**config.mk**
```make
export PLATFORM = asap7
export DESIGN_NAME = ex_mem_buffer
export DESIGN_NICKNAME = d
export VERILOG_FILES = /design/src/rtl/ex_mem_buffer.sv
export SDC_FILE = /design/constraint.sdc
export NUM_CORES = 1
export LEC_CHECK = 0
export BUFFER_PORTS_ARGS = -buffer_cell BUFx2_ASAP7_75t_R
export CAP_MARGIN = 25
export CORE_AREA = 1 1 20.4 24.4
export CORNER = TC
export DETAILED_ROUTE_END_ITERATION = 16
export DIE_AREA = 0 0 21.4 25.4
export HOLD_SLACK_MARGIN = 10.0
export PLACE_DENSITY = 0.85
export SETUP_SLACK_MARGIN = 40.0
export SLEW_MARGIN = 15
export SYNTH_ARGS = -nofsm -noshare
export SYNTH_HDL_FRONTEND = slang
export SYNTH_SLANG_ARGS = --single-unit
```
**constraint.sdc**
```tcl
# times in ps, capacitances in fF
create_clock -name clk -period 470 [get_ports clk]
set_input_delay 47 -clock clk [delete_from_list [all_inputs] [get_ports clk]]
set_output_delay 47 -clock clk [all_outputs]
set_load 5 [all_outputs]
```
**src/rtl/ex_mem_buffer.sv**
```systemverilog
// ex_mem_buffer: EX/MEM pipeline register built as a two-entry skid buffer.
// A bundle accepted at one edge is on out_* the next cycle; one transfer per cycle.
// in_ready comes only from rst_n and the skid flag, so out_ready has no combinational path to it.
//
// Ports:
//   clk, rst_n (synchronous, active-low), flush (synchronous kill of held entries)
//   in_valid/in_ready   : EX-side handshake, with payload in_alu_result, in_zero,
//                         in_store_data, in_rd, in_ctrl {reg_write, mem_read, mem_write, mem_to_reg}, in_pc
//   out_valid/out_ready : MEM-side handshake, with the registered payload out_*
module ex_mem_buffer #(
  parameter int XLEN = 64,
  parameter int REGW = 5
) (
  input  logic            clk,
  input  logic            rst_n,
  input  logic            flush,
  input  logic            in_valid,
  output logic            in_ready,
  input  logic [XLEN-1:0] in_alu_result,
  input  logic            in_zero,
  input  logic [XLEN-1:0] in_store_data,
  input  logic [REGW-1:0] in_rd,
  input  logic [3:0]      in_ctrl,
  input  logic [XLEN-1:0] in_pc,
  output logic            out_valid,
  input  logic            out_ready,
  output logic [XLEN-1:0] out_alu_result,
  output logic            out_zero,
  output logic [XLEN-1:0] out_store_data,
  output logic [REGW-1:0] out_rd,
  output logic [3:0]      out_ctrl,
  output logic [XLEN-1:0] out_pc
);

  typedef struct packed {
    logic [XLEN-1:0] alu_result;
    logic            zero;
    logic [XLEN-1:0] store_data;
    logic [REGW-1:0] rd;
    logic [3:0]      ctrl;
    logic [XLEN-1:0] pc;
  } bundle_t;

  bundle_t in_bundle;
  bundle_t out_bundle;
  bundle_t skid_bundle;
  logic    skid_valid;
  logic    accept;
  logic    slot_free;

  assign in_bundle = {in_alu_result, in_zero, in_store_data, in_rd, in_ctrl, in_pc};

  // The skid register is the only thing that can block the input, so ready
  // never depends on what MEM is doing this cycle.
  assign in_ready  = rst_n & ~skid_valid;
  assign accept    = in_valid & in_ready;
  assign slot_free = ~out_valid | out_ready;

  always_ff @(posedge clk) begin
    if (!rst_n) begin
      out_valid   <= 1'b0;
      skid_valid  <= 1'b0;
      out_bundle  <= '0;
      skid_bundle <= '0;
    end else if (flush) begin
      // Payload registers keep their contents; they are meaningless while invalid.
      out_valid  <= 1'b0;
      skid_valid <= 1'b0;
    end else if (slot_free) begin
      if (skid_valid) begin
        // Older entry drains first; in_ready is low so no accept competes here.
        out_bundle <= skid_bundle;
        out_valid  <= 1'b1;
        skid_valid <= 1'b0;
      end else if (accept) begin
        out_bundle <= in_bundle;
        out_valid  <= 1'b1;
      end else begin
        out_valid <= 1'b0;
      end
    end else if (accept) begin
      // Output stalled: park the one extra bundle that ready let through.
      skid_bundle <= in_bundle;
      skid_valid  <= 1'b1;
    end
  end

  assign out_alu_result = out_bundle.alu_result;
  assign out_zero       = out_bundle.zero;
  assign out_store_data = out_bundle.store_data;
  assign out_rd         = out_bundle.rd;
  assign out_ctrl       = out_bundle.ctrl;
  assign out_pc         = out_bundle.pc;

endmodule

```
# Word level (Yosys, flattened, before mapping)
# Index checks and enable logic that the tools add are counted.
[classes] addsub=0 multipliers=0 n_div=0 n_lt_le_gt_ge=0 n_eq_ne=0 n_shift=0 muxes=4 n_bitwise=8 n_reduce_logical=5
[ops] cell="$mux 202" count=2
[ops] cell="$reduce_and 3->1" count=2
[ops] cell="$not 1->1" count=5
[ops] cell="$reduce_or 3->1" count=1
[ops] cell="$and 1x1->1" count=2
[ops] cell="$mux 1" count=2
[ops] cell="$reduce_bool 2->1" count=1
[ops] cell="$reduce_or 2->1" count=1
[ops] cell="$or 1x1->1" count=1
[word_totals] ff_bits=406 latch_bits=0 mem_bits_rw=0 romBits=0 output_inout_bits=204 elab_cells=31 memories=0

# Longest topological paths before layout
# Gate-level depths: netlist of run 1.
[depth] word_depth=5 mapped_depth=7 depth_no_buf=4

# Worst setup path after synthesis of run 1
# Ideal clock, no wire load.
[synth_timing] path_type="flip-flop to flip-flop" start="register skid_valid" end="register skid_bundle[141] (netlist name)" setup_ps=20.1 t_arrival_ps=255.8 setup_slack_ps=194.1 stages_incl_launch_ff=8 n_path_buf=3 period_less_slack_ps=275.9 path_cell_list="DFFHQNx1 > NAND2x1 > OR5x1 > BUFx2 > BUFx2 > BUFx2 > NAND2x1 > OA211x2"
[synth_between] elab_chain_len=4
[synth_lines] element="start: declaration" line="47" rtl="logic skid_valid;"
[synth_lines] element="start signal: assignment" line="62" rtl="skid_valid <= 1'b0;"
[synth_lines] element="start signal: assignment" line="68" rtl="skid_valid <= 1'b0;"
[synth_lines] element="start signal: assignment" line="74" rtl="skid_valid <= 1'b0;"
[synth_lines] element="$not 1->1" line="55" rtl="assign in_ready = rst_n & ~skid_valid;"
[synth_lines] element="$and 1x1->1" line="55"
[synth_lines] element="$and 1x1->1" line="56" rtl="assign accept = in_valid & in_ready;"
[synth_lines] element="$reduce_and 3->1 (no source line)"
[synth_lines] element="end signal: assignment" line="83" rtl="skid_bundle <= in_bundle;"
[synth_lines] element="end: declaration" line="46" rtl="bundle_t skid_bundle;"
# No other way between the ends.
# A chain may end at the register's enable or synchronous reset.

# Worst setup path after layout of run 1
[layout_timing] start="register skid_valid" end="register skid_bundle[106] (netlist name)"
# Same word-level chain as after synthesis.

==> flow_summary.toml, run 1 <==
[synth]
syn_nets = 2219
netlist_area_sq_um = 262
synth_cell_type_count = 12
avgSynthCellArea_sq_um = 0.130
synth-seq-area-share_pct = 45.2
yosys_register_bits = 406
yosys_warnings = 1
syn_inst = 2012

[worst_setup_path]
timing.rr.start = "skid_valid"
critPathMaxFanout = 124
cpMostUsedCell = "BUFx24"
max_stage_delay_ps = 88
worstSetupStartpointType = "flip-flop"
cp_cell_sequence = "NAND2x1, OR5x1, BUFx24, BUFx24, OA211x2"
critPathCaptureType = "flip-flop"
crit_arrival_ps = 551
r2r_cells = 5
reg2reg_slack_ps = 1
crit_type = "reg2reg"
cp.required_ps = 552
timing.critical_path.buf_inv = 2
slowest_stage = "OA211x2"
crit_family = "buffers and inverters"
r2r_end = "skid_bundle[106]"

[floorplan]
die_x_um = 21.4
die_area_sq_um = 544
die_h_um = 25.4
start_util_pct = 58.4
num_rows = 86
io_pins = 411
core_area_sq_um = 449

[placement]
portBuffers = 410
gp_congestion = 0.573
place_area_sq_um = 288
hpwlAfterDp_um = 3710

[route]
routedWlPerCell_um = 2.19
vias_per_cell = 7.32
dr_total_vias = 21200
ant_nets = 0
drc = 0
drtIter0Drc = 627
drt-pass1-iter-count = 4
wirelength_um = 6340

[sta]
tightest_slew_ps = 322
worst_hold_slack_ps = 19.7
hold_viol_final = 0
finalCritPeriodShare_pct = 99.8
max_clock_freq_mhz = 2130
maxSlewHeadroom_pct = -0.522
fin_crit_ps = 469
skew_ps = 11.7
setup-tns-final_ps = 0
rsz0062_at_grt = "false"
finalSetupViolations = 0
drv_slew = 10

[layout]
nets = 2921
diodes = 0
fin_area_sq_um = 330
layout_common_cells = "BUFx2, NAND2x1, DFFHQNx1"
final_common_cell = "BUFx2"
drive_above_1_share_pct = 55.1
syn_to_final_growth_pct = 25.7

[pwr]
p_leak_nw = 341
max-vdd-ir-drop_uv = 3710
p_per_area_nw_per_um2 = 6440

[hold_path]
hold_end = "skid_bundle[0]"
holdPathStages = 4
hp-class = "in2reg"
hp-start = "in_pc[0]"

[clock_tree]
clock-sinks = 406
tritoncts = "done"
post_cts.repair.setup_buffers = 0
cts.htree.levels = 1
clk_pin_slew_ps = 19
clk_path_buf_depth = 3
cts-root-buf = "BUFx8"
insertion_delay_ps = 93
numCtsBuffers = 21

[global_route]
grtUsageTotal_pct = 13.5
grt_pass1_vias = 20000
grt_pass1_wl_um = 9950
grt-ovfl-total = 0
grt_max_degree = 167

[status]
outcome = "complete, but fails checks"
violations = "max-slew violations"

[run]
maxCapViolations = 0
## how the worst max path moves through the flow
stage,start,slack (ps),to,cells after the start
final,skid_valid,1,skid_bundle[106],5
after global routing,skid_valid,56,skid_bundle[98],6
after CTS,skid_valid,139,out_pc[36],6
after detailed placement,rst_n,129,out_alu_result[29],7
after global placement,rst_n,125,out_store_data[35],6
after floorplan,skid_valid,194,skid_bundle[141],7
## layer usage
layer | track usage, % | routed length [um]
M2 | 31.2 | 2180
M3 | 27.5 | 3080
M4 | 4.04 | 868
M5 | 3.02 | 214
M6 | 0 | 0
M7 | 0.0827 | 4
## power breakdown
group | internal [mW] | switching, mW | leakage (nW)
logic | 0.134 | 0.130 | 236
registers | 1.05 | 0.0176 | 89.3
clock network | 0.428 | 0.357 | 15.1
## timing repair
item / in CTS / in global routing
resized for setup: 0 / 0
hold buffers: 413 / 1
endpoints found under the hold margin: 385 / 1
## through the flow
| stage | setup slack (ps) | utilization, % | total power [mW] | instances |
|---|---|---|---|---|
| 2_1_floorplan | 194 | - | 1.24 | 2012 |
| 3_3_place_gp | 125 | 64.2 | 1.30 | 2446 |
| 3_5_place_dp | 129 | 64.2 | 1.31 | 2446 |
| 4_1_cts | 139 | 73.1 | 2.12 | 2896 |
| 5_1_grt | 56.1 | 73.4 | 2.16 | 2900 |
| 6_report | 1.01 | 73.4 | 2.12 | 2900 |
## cell usage after synthesis
| cell type | instances | share of area, % |
|---|---|---|
| DFFHQNx1 | 406 | 45 |
| NAND2x1 | 406 | 14 |
| OA211x2 | 404 | 18 |
| INVx1 | 206 | 3.4 |
| NOR2x1 | 203 | 6.8 |
| OA21x2 | 203 | 7.9 |
| BUFx2 | 178 | 5.0 |
| AND3x1 | 2 | 0.067 |
| AND2x2 | 1 | 0.033 |
| AOI211x1 | 1 | 0.067 |
| OR3x1 | 1 | 0.033 |
| OR5x1 | 1 | 0.044 |
## tightest hold or removal path: cells and delay by family
| family | cells | cell delay (ps) |
|---|---|---|
| AO/OA/AOI/OAI | 1 | 30 |
| buffers and inverters | 3 | 50 |
## kinds of logic after synthesis
logic type             share of synthesized area, %
DFF                                            45.2
buffers and inverters                          8.39
and+or+nand+nor                                20.5
AOI/OAI and AO/OA                              25.9
## state kept, by name (all words and copies together) (netlist names)
| name | cells |
|---|---|
| out_alu_result | 64 |
| out_ctrl | 4 |
| out_pc | 64 |
| out_rd | 5 |
| out_store_data | 64 |
| out_valid | 1 |
| out_zero | 1 |
| skid_bundle | 202 |
| skid_valid | 1 |
## layout make-up
class / instances / area [sq um]
Clock inverter: 4 / 0.379
Tap cell: 172 / 5.02
Clock buffer: 33 / 9.37
Inverter: 206 / 9.05
Sequential cell: 406 / 118
Fill cell: 1729 / 119
Multi-Input combinational cell: 1222 / 122
Timing Repair Buffer: 857 / 65.6
Note: power is estimated with default switching activity, not from simulation.
==> inputs of run 2 (changes only) <==
--- a/config.mk
+++ b/config.mk
@@ -11,8 +11,10 @@
 export CORNER = TC
 export DETAILED_ROUTE_END_ITERATION = 16
 export DIE_AREA = 0 0 21.4 25.4
+export GPL_TIMING_DRIVEN = 0
 export HOLD_SLACK_MARGIN = 10.0
 export PLACE_DENSITY = 0.85
+export RECOVER_POWER = 100
 export SETUP_SLACK_MARGIN = 40.0
 export SLEW_MARGIN = 15
 export SYNTH_ARGS = -nofsm -noshare
==> run 2 against run 1 <==
The flow now finishes without violations. Clock power fell by 8.4%. Worst setup slack better by 140 ps. Sequential power barely moved. Fmax is 41% higher. Combinational power increased by 3%. Worst hold slack got worse by 0.25 ps. Sequential share of layout area is 0.65 points lower. Critical path type unchanged. Critical endpoint is now out_rd[3].
==> flow_summary.toml, run 2 (synthesis gave the netlist of run 1 again) <==
[status]
outcome = "finished clean"

[global_route]
grt_max_degree = 27
grt_pass1_wl_um = 10700
grt-ovfl-total = 0
grt_pass1_vias = 21000
grtUsageTotal_pct = 14.8

[route]
drc = 0
ant_nets = 0
dr_total_vias = 22000
drtIter0Drc = 431
routedWlPerCell_um = 2.26
vias_per_cell = 7.22
dr_wl_m3_um = 3420
wirelength_um = 6870
wl_m4_um = 908
wl_m2_um = 2260
drt-pass1-iter-count = 4

[floorplan]
num_rows = 86
die_x_um = 21.4
core_area_sq_um = 449
start_util_pct = 58.4
die_h_um = 25.4
io_pins = 411
die_area_sq_um = 544

[pwr]
p_per_area_nw_per_um2 = 6140
max-vdd-ir-drop_uv = 2870
p_leak_nw = 344

[worst_setup_path]
worstSetupStartpointType = "flip-flop"
crit_arrival_ps = 415
critPathMaxFanout = 10
crit_type = "reg2reg"
critPathCaptureType = "flip-flop"
cp.required_ps = 553

[clock_tree]
clock-sinks = 406
numCtsBuffers = 21
tritoncts = "done"
clk_path_buf_depth = 3
cts.repair.resized = 0
cts-root-buf = "BUFx8"
cts-hold-fix-buffers = 411
cts.htree.levels = 1
clk_pin_slew_ps = 22
insertion_delay_ps = 94
post_cts.repair.setup_buffers = 0

[layout]
syn_to_final_growth_pct = 28.1
final_common_cell = "BUFx2"
largest_reg_flops = 202
layout_common_cells = "BUFx2, NAND2x1, DFFHQNx1"
top_register = "skid_bundle"
drive_above_1_share_pct = 57.3
nets = 3063
diodes = 0
fin_area_sq_um = 336

[sta]
rsz0062_at_grt = "false"
worst_slack_ps = 138
max_clock_freq_mhz = 3010
skew_ps = 11.1
fin_crit_ps = 332
finalCritPeriodShare_pct = 70.7
hold_viol_final = 0
tightest_slew_ps = 120
finalSetupViolations = 0
worst_hold_slack_ps = 19.4
drv_slew = 0
maxSlewHeadroom_pct = 62.5
setup-tns-final_ps = 0

[hold_path]
hp-class = "in2reg"

[placement]
gp_congestion = 0.577
place_area_sq_um = 297
dp_slack_ps = 149
hpwlAfterDp_um = 4770
portBuffers = 410

[run]
maxCapViolations = 0
-- run 2: changes by cell type in the layout (fill, tap and decap cells not counted), sizes merged --
| cell | change |
|---|---|
| CKINVDC | +1 |
| BUF | +139 |
-- run 2: where the power goes --
part | total, mW | switching [mW] | internal, mW
clock network | 0.720 | 0.358 | 0.362
logic | 0.271 | 0.134 | 0.137
registers | 1.07 | 0.0173 | 1.05
-- run 2: metrics by stage --
stage          instances  total power, mW  util (%)
3_5_place_dp        2594             1.32      66.2
4_1_cts             3040             2.06      74.8
2_1_floorplan       2012             1.24         -
3_3_place_gp        2594             1.32      66.2
6_report            3040             2.06      74.8
5_1_grt             3040             2.10      74.8
-- run 2: cell type report --
class | instances | area [sq um]
clock inverters | 5 | 0.773
plain buffers | 178 | 13.0
fillers | 1918 | 113
repair buffers | 821 | 59.9
clock buffers | 30 | 7.93
inverters | 206 | 9.01
multi-input cells | 1222 | 122
flip-flops and latches | 406 | 118
well taps | 172 | 5.02
-- run 2: worst paths after layout --
check	startpoint	to	slack, ps	cells past startpoint
setup / recovery	skid_valid	out_rd[3]	138	6
setup reg to reg	skid_valid	out_rd[3]	138	6
hold / removal	in_store_data[58]	skid_bundle[131]	19	4
hold reg to reg	out_store_data[4]	out_store_data[4]	77	2
-- run 2: layer usage --
| layer | vias up | part of all wire (%) | global-route usage (%) |
|---|---|---|---|
| M5 | 0 | 4.1 | 3.91 |
| M2 | 11500 | 33 | 31.9 |
| M6 | 0 | 0 | 0 |
| M3 | 1817 | 50 | 31.6 |
| M1 | 8369 | - | - |
| M4 | 270 | 13 | 4.27 |
| M7 | - | 0 | 0 |
-- run 2: critical path, stage by stage, from the launching register on --
cell,delay [ps]
DFFHQNx1,67
INVx1,57
BUFx2,55
BUFx2,53
NAND2x1,14
OA211x2,40
OA21x2,25
==> inputs of run 3 (changes only) <==
--- a/config.mk
+++ b/config.mk
@@ -5,15 +5,16 @@
 export SDC_FILE = /design/constraint.sdc
 export NUM_CORES = 1
 export LEC_CHECK = 0
+export ABC_AREA = 1
 export BUFFER_PORTS_ARGS = -buffer_cell BUFx2_ASAP7_75t_R
 export CAP_MARGIN = 25
-export CORE_AREA = 1 1 20.4 24.4
+export CORE_AREA = 1 1 24.4 29.2
 export CORNER = TC
 export DETAILED_ROUTE_END_ITERATION = 16
-export DIE_AREA = 0 0 21.4 25.4
+export DIE_AREA = 0 0 25.4 30.2
 export GPL_TIMING_DRIVEN = 0
 export HOLD_SLACK_MARGIN = 10.0
-export PLACE_DENSITY = 0.85
+export PLACE_DENSITY = 0.79
 export RECOVER_POWER = 100
 export SETUP_SLACK_MARGIN = 40.0
 export SLEW_MARGIN = 15
==> constraint.sdc (replaced) <==
# times in ps, capacitances in fF
create_clock -name clk -period 280 [get_ports clk]
set_input_delay 28 -clock clk [delete_from_list [all_inputs] [get_ports clk]]
set_output_delay 28 -clock clk [all_outputs]
set_load 5 [all_outputs]
==> run 3 against run 2 <==
Worst hold slack got worse by 6.8 ps. The run now ends with negative setup slack unresolved. Utilization fell by 2.2 points. Sequential cell count did not move. Via count rose by 32%.
==> flow_summary.toml, run 3 <==
[layout]
top_register = "skid_bundle"
final_common_cell = "BUFx2"
drive_above_1_share_pct = 40.8
regArea_sq_um = 118
multi_input_area_sq_um = 194
diodes = 0
n_fill_cell = 2556
fin_cells = 4117
nets = 4103
fin_util_pct = 72.6
largest_reg_flops = 202
syn_to_final_growth_pct = 38.4
layout_common_cells = "BUFx2, OAI21x1, DFFHQNx1"

[synth]
yosys.area.top_type_share_pct = 34.5
synthTopCellsByArea = "DFFHQNx1, OAI21x1, AOI21x1, NAND2x1, NAND3x1"
postSynth.asyncResetShare_pct = 0
avgSynthCellArea_sq_um = 0.128
synth_ff_type = "DFFHQNx1"
netlist_area_sq_um = 343
yosysMostFrequentCell = "OAI21x1"
yosys_warnings = 1
synth-seq-area-share_pct = 34.5
yosys_register_bits = 406
synth.top_cells.by_count = "OAI21x1, DFFHQNx1, INVx1, NAND2x1, AOI21x1"
syn_nets = 2897
synth_cell_type_count = 20
syn_inst = 2690
yosys.area.top_type = "DFFHQNx1"

[route]
drc = 0
vias_per_cell = 7.06
routedWlPerCell_um = 2.46
wirelength_um = 10100
ant_nets = 0
dr_total_vias = 29100
drt-pass1-iter-count = 4
drtIter0Drc = 396

[placement]
hpwlAfterDp_um = 6280
dpl.cell_count = 3307
gp_congestion = 0.583
dp_slack_ps = -2.85
portBuffers = 409

[pwr]
pwr-share-comb_pct = 22.0
max-vdd-ir-drop_uv = 4730
p_sw_share_pct = 28.8
p_leak_nw = 462
cell_internal_pwr_mw = 2.85
p_seq_share_pct = 44.2
p_per_area_nw_per_um2 = 8430
pwr-share-clk_pct = 33.8
p_switching_mw = 1.15
power_mw = 4.01

[worst_setup_path]
crit_type = "reg2reg"
cp_cell_sequence = "BUFx3, INVx2, AOI21x1, BUFx2, NOR2x2, BUFx6f, BUFx12f, BUFx12f, BUFx6f, BUFx12f, NAND2x2, AOI21x1"
cp.required_ps = 355
worstSetupStartpointType = "flip-flop"
cpMostUsedCell = "BUFx12f"
crit_arrival_ps = 358
r2r_cells = 12
critPathCaptureType = "flip-flop"
r2r_end = "out_alu_result[15]"
critPathMaxFanout = 5
crit_family = "buffers and inverters"
cp_num_cells = 12
timing.rr.start = "skid_valid"
startpoint = "skid_valid"
slowest_stage = "DFFHQNx1"
reg2reg_slack_ps = -3
crit_path_end = "out_alu_result[15]"
max_stage_delay_ps = 59
timing.critical_path.buf_inv = 8

[sta]
skew_ps = 10.1
max_clock_freq_mhz = 3530
drv_slew = 0
rsz0062_at_grt = "true"
tightest_slew_ps = 80.3
hold_viol_final = 0
worst_slack_ps = -3.16
fin_crit_ps = 283
finalCritPeriodShare_pct = 101
maxSlewHeadroom_pct = 74.9
setup-tns-final_ps = -5.21
finalSetupViolations = 4

[floorplan]
start_util_pct = 52.4
num_rows = 104
die_h_um = 30.2
io_pins = 411
core_area_sq_um = 655
die_x_um = 25.4
die_area_sq_um = 767

[clock_tree]
clock-sinks = 406
insertion_delay_ps = 94
clk_path_buf_depth = 3
clk_pin_slew_ps = 21
cts-root-buf = "BUFx8"
tritoncts = "done"
numCtsBuffers = 23
cts.htree.levels = 1

[global_route]
grt_max_degree = 25
grt-ovfl-total = 0
grt_pass1_wl_um = 14300
grtUsageTotal_pct = 14.4
grt_pass1_vias = 27100

[hold_path]
hp-start = "in_pc[18]"
hp-class = "in2reg"

[status]
outcome = "complete, but fails checks"
violations = "negative setup slack"

[run]
maxCapViolations = 0
==> run 3: cell types whose count changed after synthesis, moves of 19 or more <==
cell / before / now
OAI21x1: 0 / 608
AOI21x1: 0 / 405
OA211x2: 404 / 0
NAND3x1: 0 / 203
OA21x2: 203 / 0
NOR2x1: 203 / 2
INVx1: 206 / 406
BUFx3: 0 / 19
==> run 3: power by group through the flow <==
stage	Combinational [mW]	Sequential, mW	Clock (mW)
6_report	0.882	1.77	1.35
3_5_place_dp	0.574	1.83	0
4_1_cts	0.760	1.77	1.34
3_3_place_gp	0.568	1.83	0
5_1_grt	0.910	1.77	1.40
2_1_floorplan	0.407	1.83	0
==> run 3: worst register-to-register path: stages (launching register included) <==
cell and delay [ps]:
DFFHQNx1 59, BUFx3 26, INVx2 8, AOI21x1 8, BUFx2 29, NOR2x2 16
BUFx6f 19, BUFx12f 17, BUFx12f 21, BUFx6f 18, BUFx12f 18, NAND2x2 12
AOI21x1 13
==> run 3: cells by family (layout without fill, tap and decap cells) <==
group | Yosys count | after routing | share of synthesized area (%)
compound gates | 1013 | 1013 | 34.4
flops | 406 | 406 | 34.5
simple gates | 616 | 616 | 20.0
buf+inv | 655 | 1874 | 11.1
==> run 3: layout make-up <==
cell class                      count  area share, %
Buffer                            247           7.04
Inverter                          408           3.76
Clock inverter                      3         0.0982
Sequential cell                   406           24.9
Multi-Input combinational cell   1629           40.9
Timing Repair Buffer             1181           20.0
Tap cell                          208           1.28
Clock buffer                       35           2.00
==> run 3: routing by layer <==
metal / up-vias / wire [um] / track usage, %
M2: 15800 / 3170 / 30.0
M5: 2 / 335 / 2.79
M4: 344 / 1100 / 3.52
M1: 11100 / - / -
M6: 0 / 0 / 0
M3: 1858 / 5510 / 32.7
M7: - / 0 / 0
==> run 3: how the worst min path moves through the flow <==
stage          depth (start not counted)               end
2_1_floorplan                          2   skid_bundle[63]
3_3_place_gp                           3  skid_bundle[187]
3_5_place_dp                           3  skid_bundle[146]
4_1_cts                                5   skid_bundle[18]
5_1_grt                                6  skid_bundle[110]
6_report                               6   skid_bundle[18]
==> run 3: repair_timing <==
item                                   4_1_cts  5_1_grt
endpoints found under the hold margin      406       17
setup buffers                               10       31
setup endpoints to repair                  381      404
pin swaps                                    1        8
hold buffers                               673       16
resized for setup                          232      402
cloned                                       5       37
==> run 3: metrics by stage <==
stage,hold slack [ps],area (sq um)
3_3_place_gp,60.5,379
5_1_grt,10.3,475
2_1_floorplan,39.5,343
6_report,12.6,475
3_5_place_dp,61.4,379
4_1_cts,-5.46,447
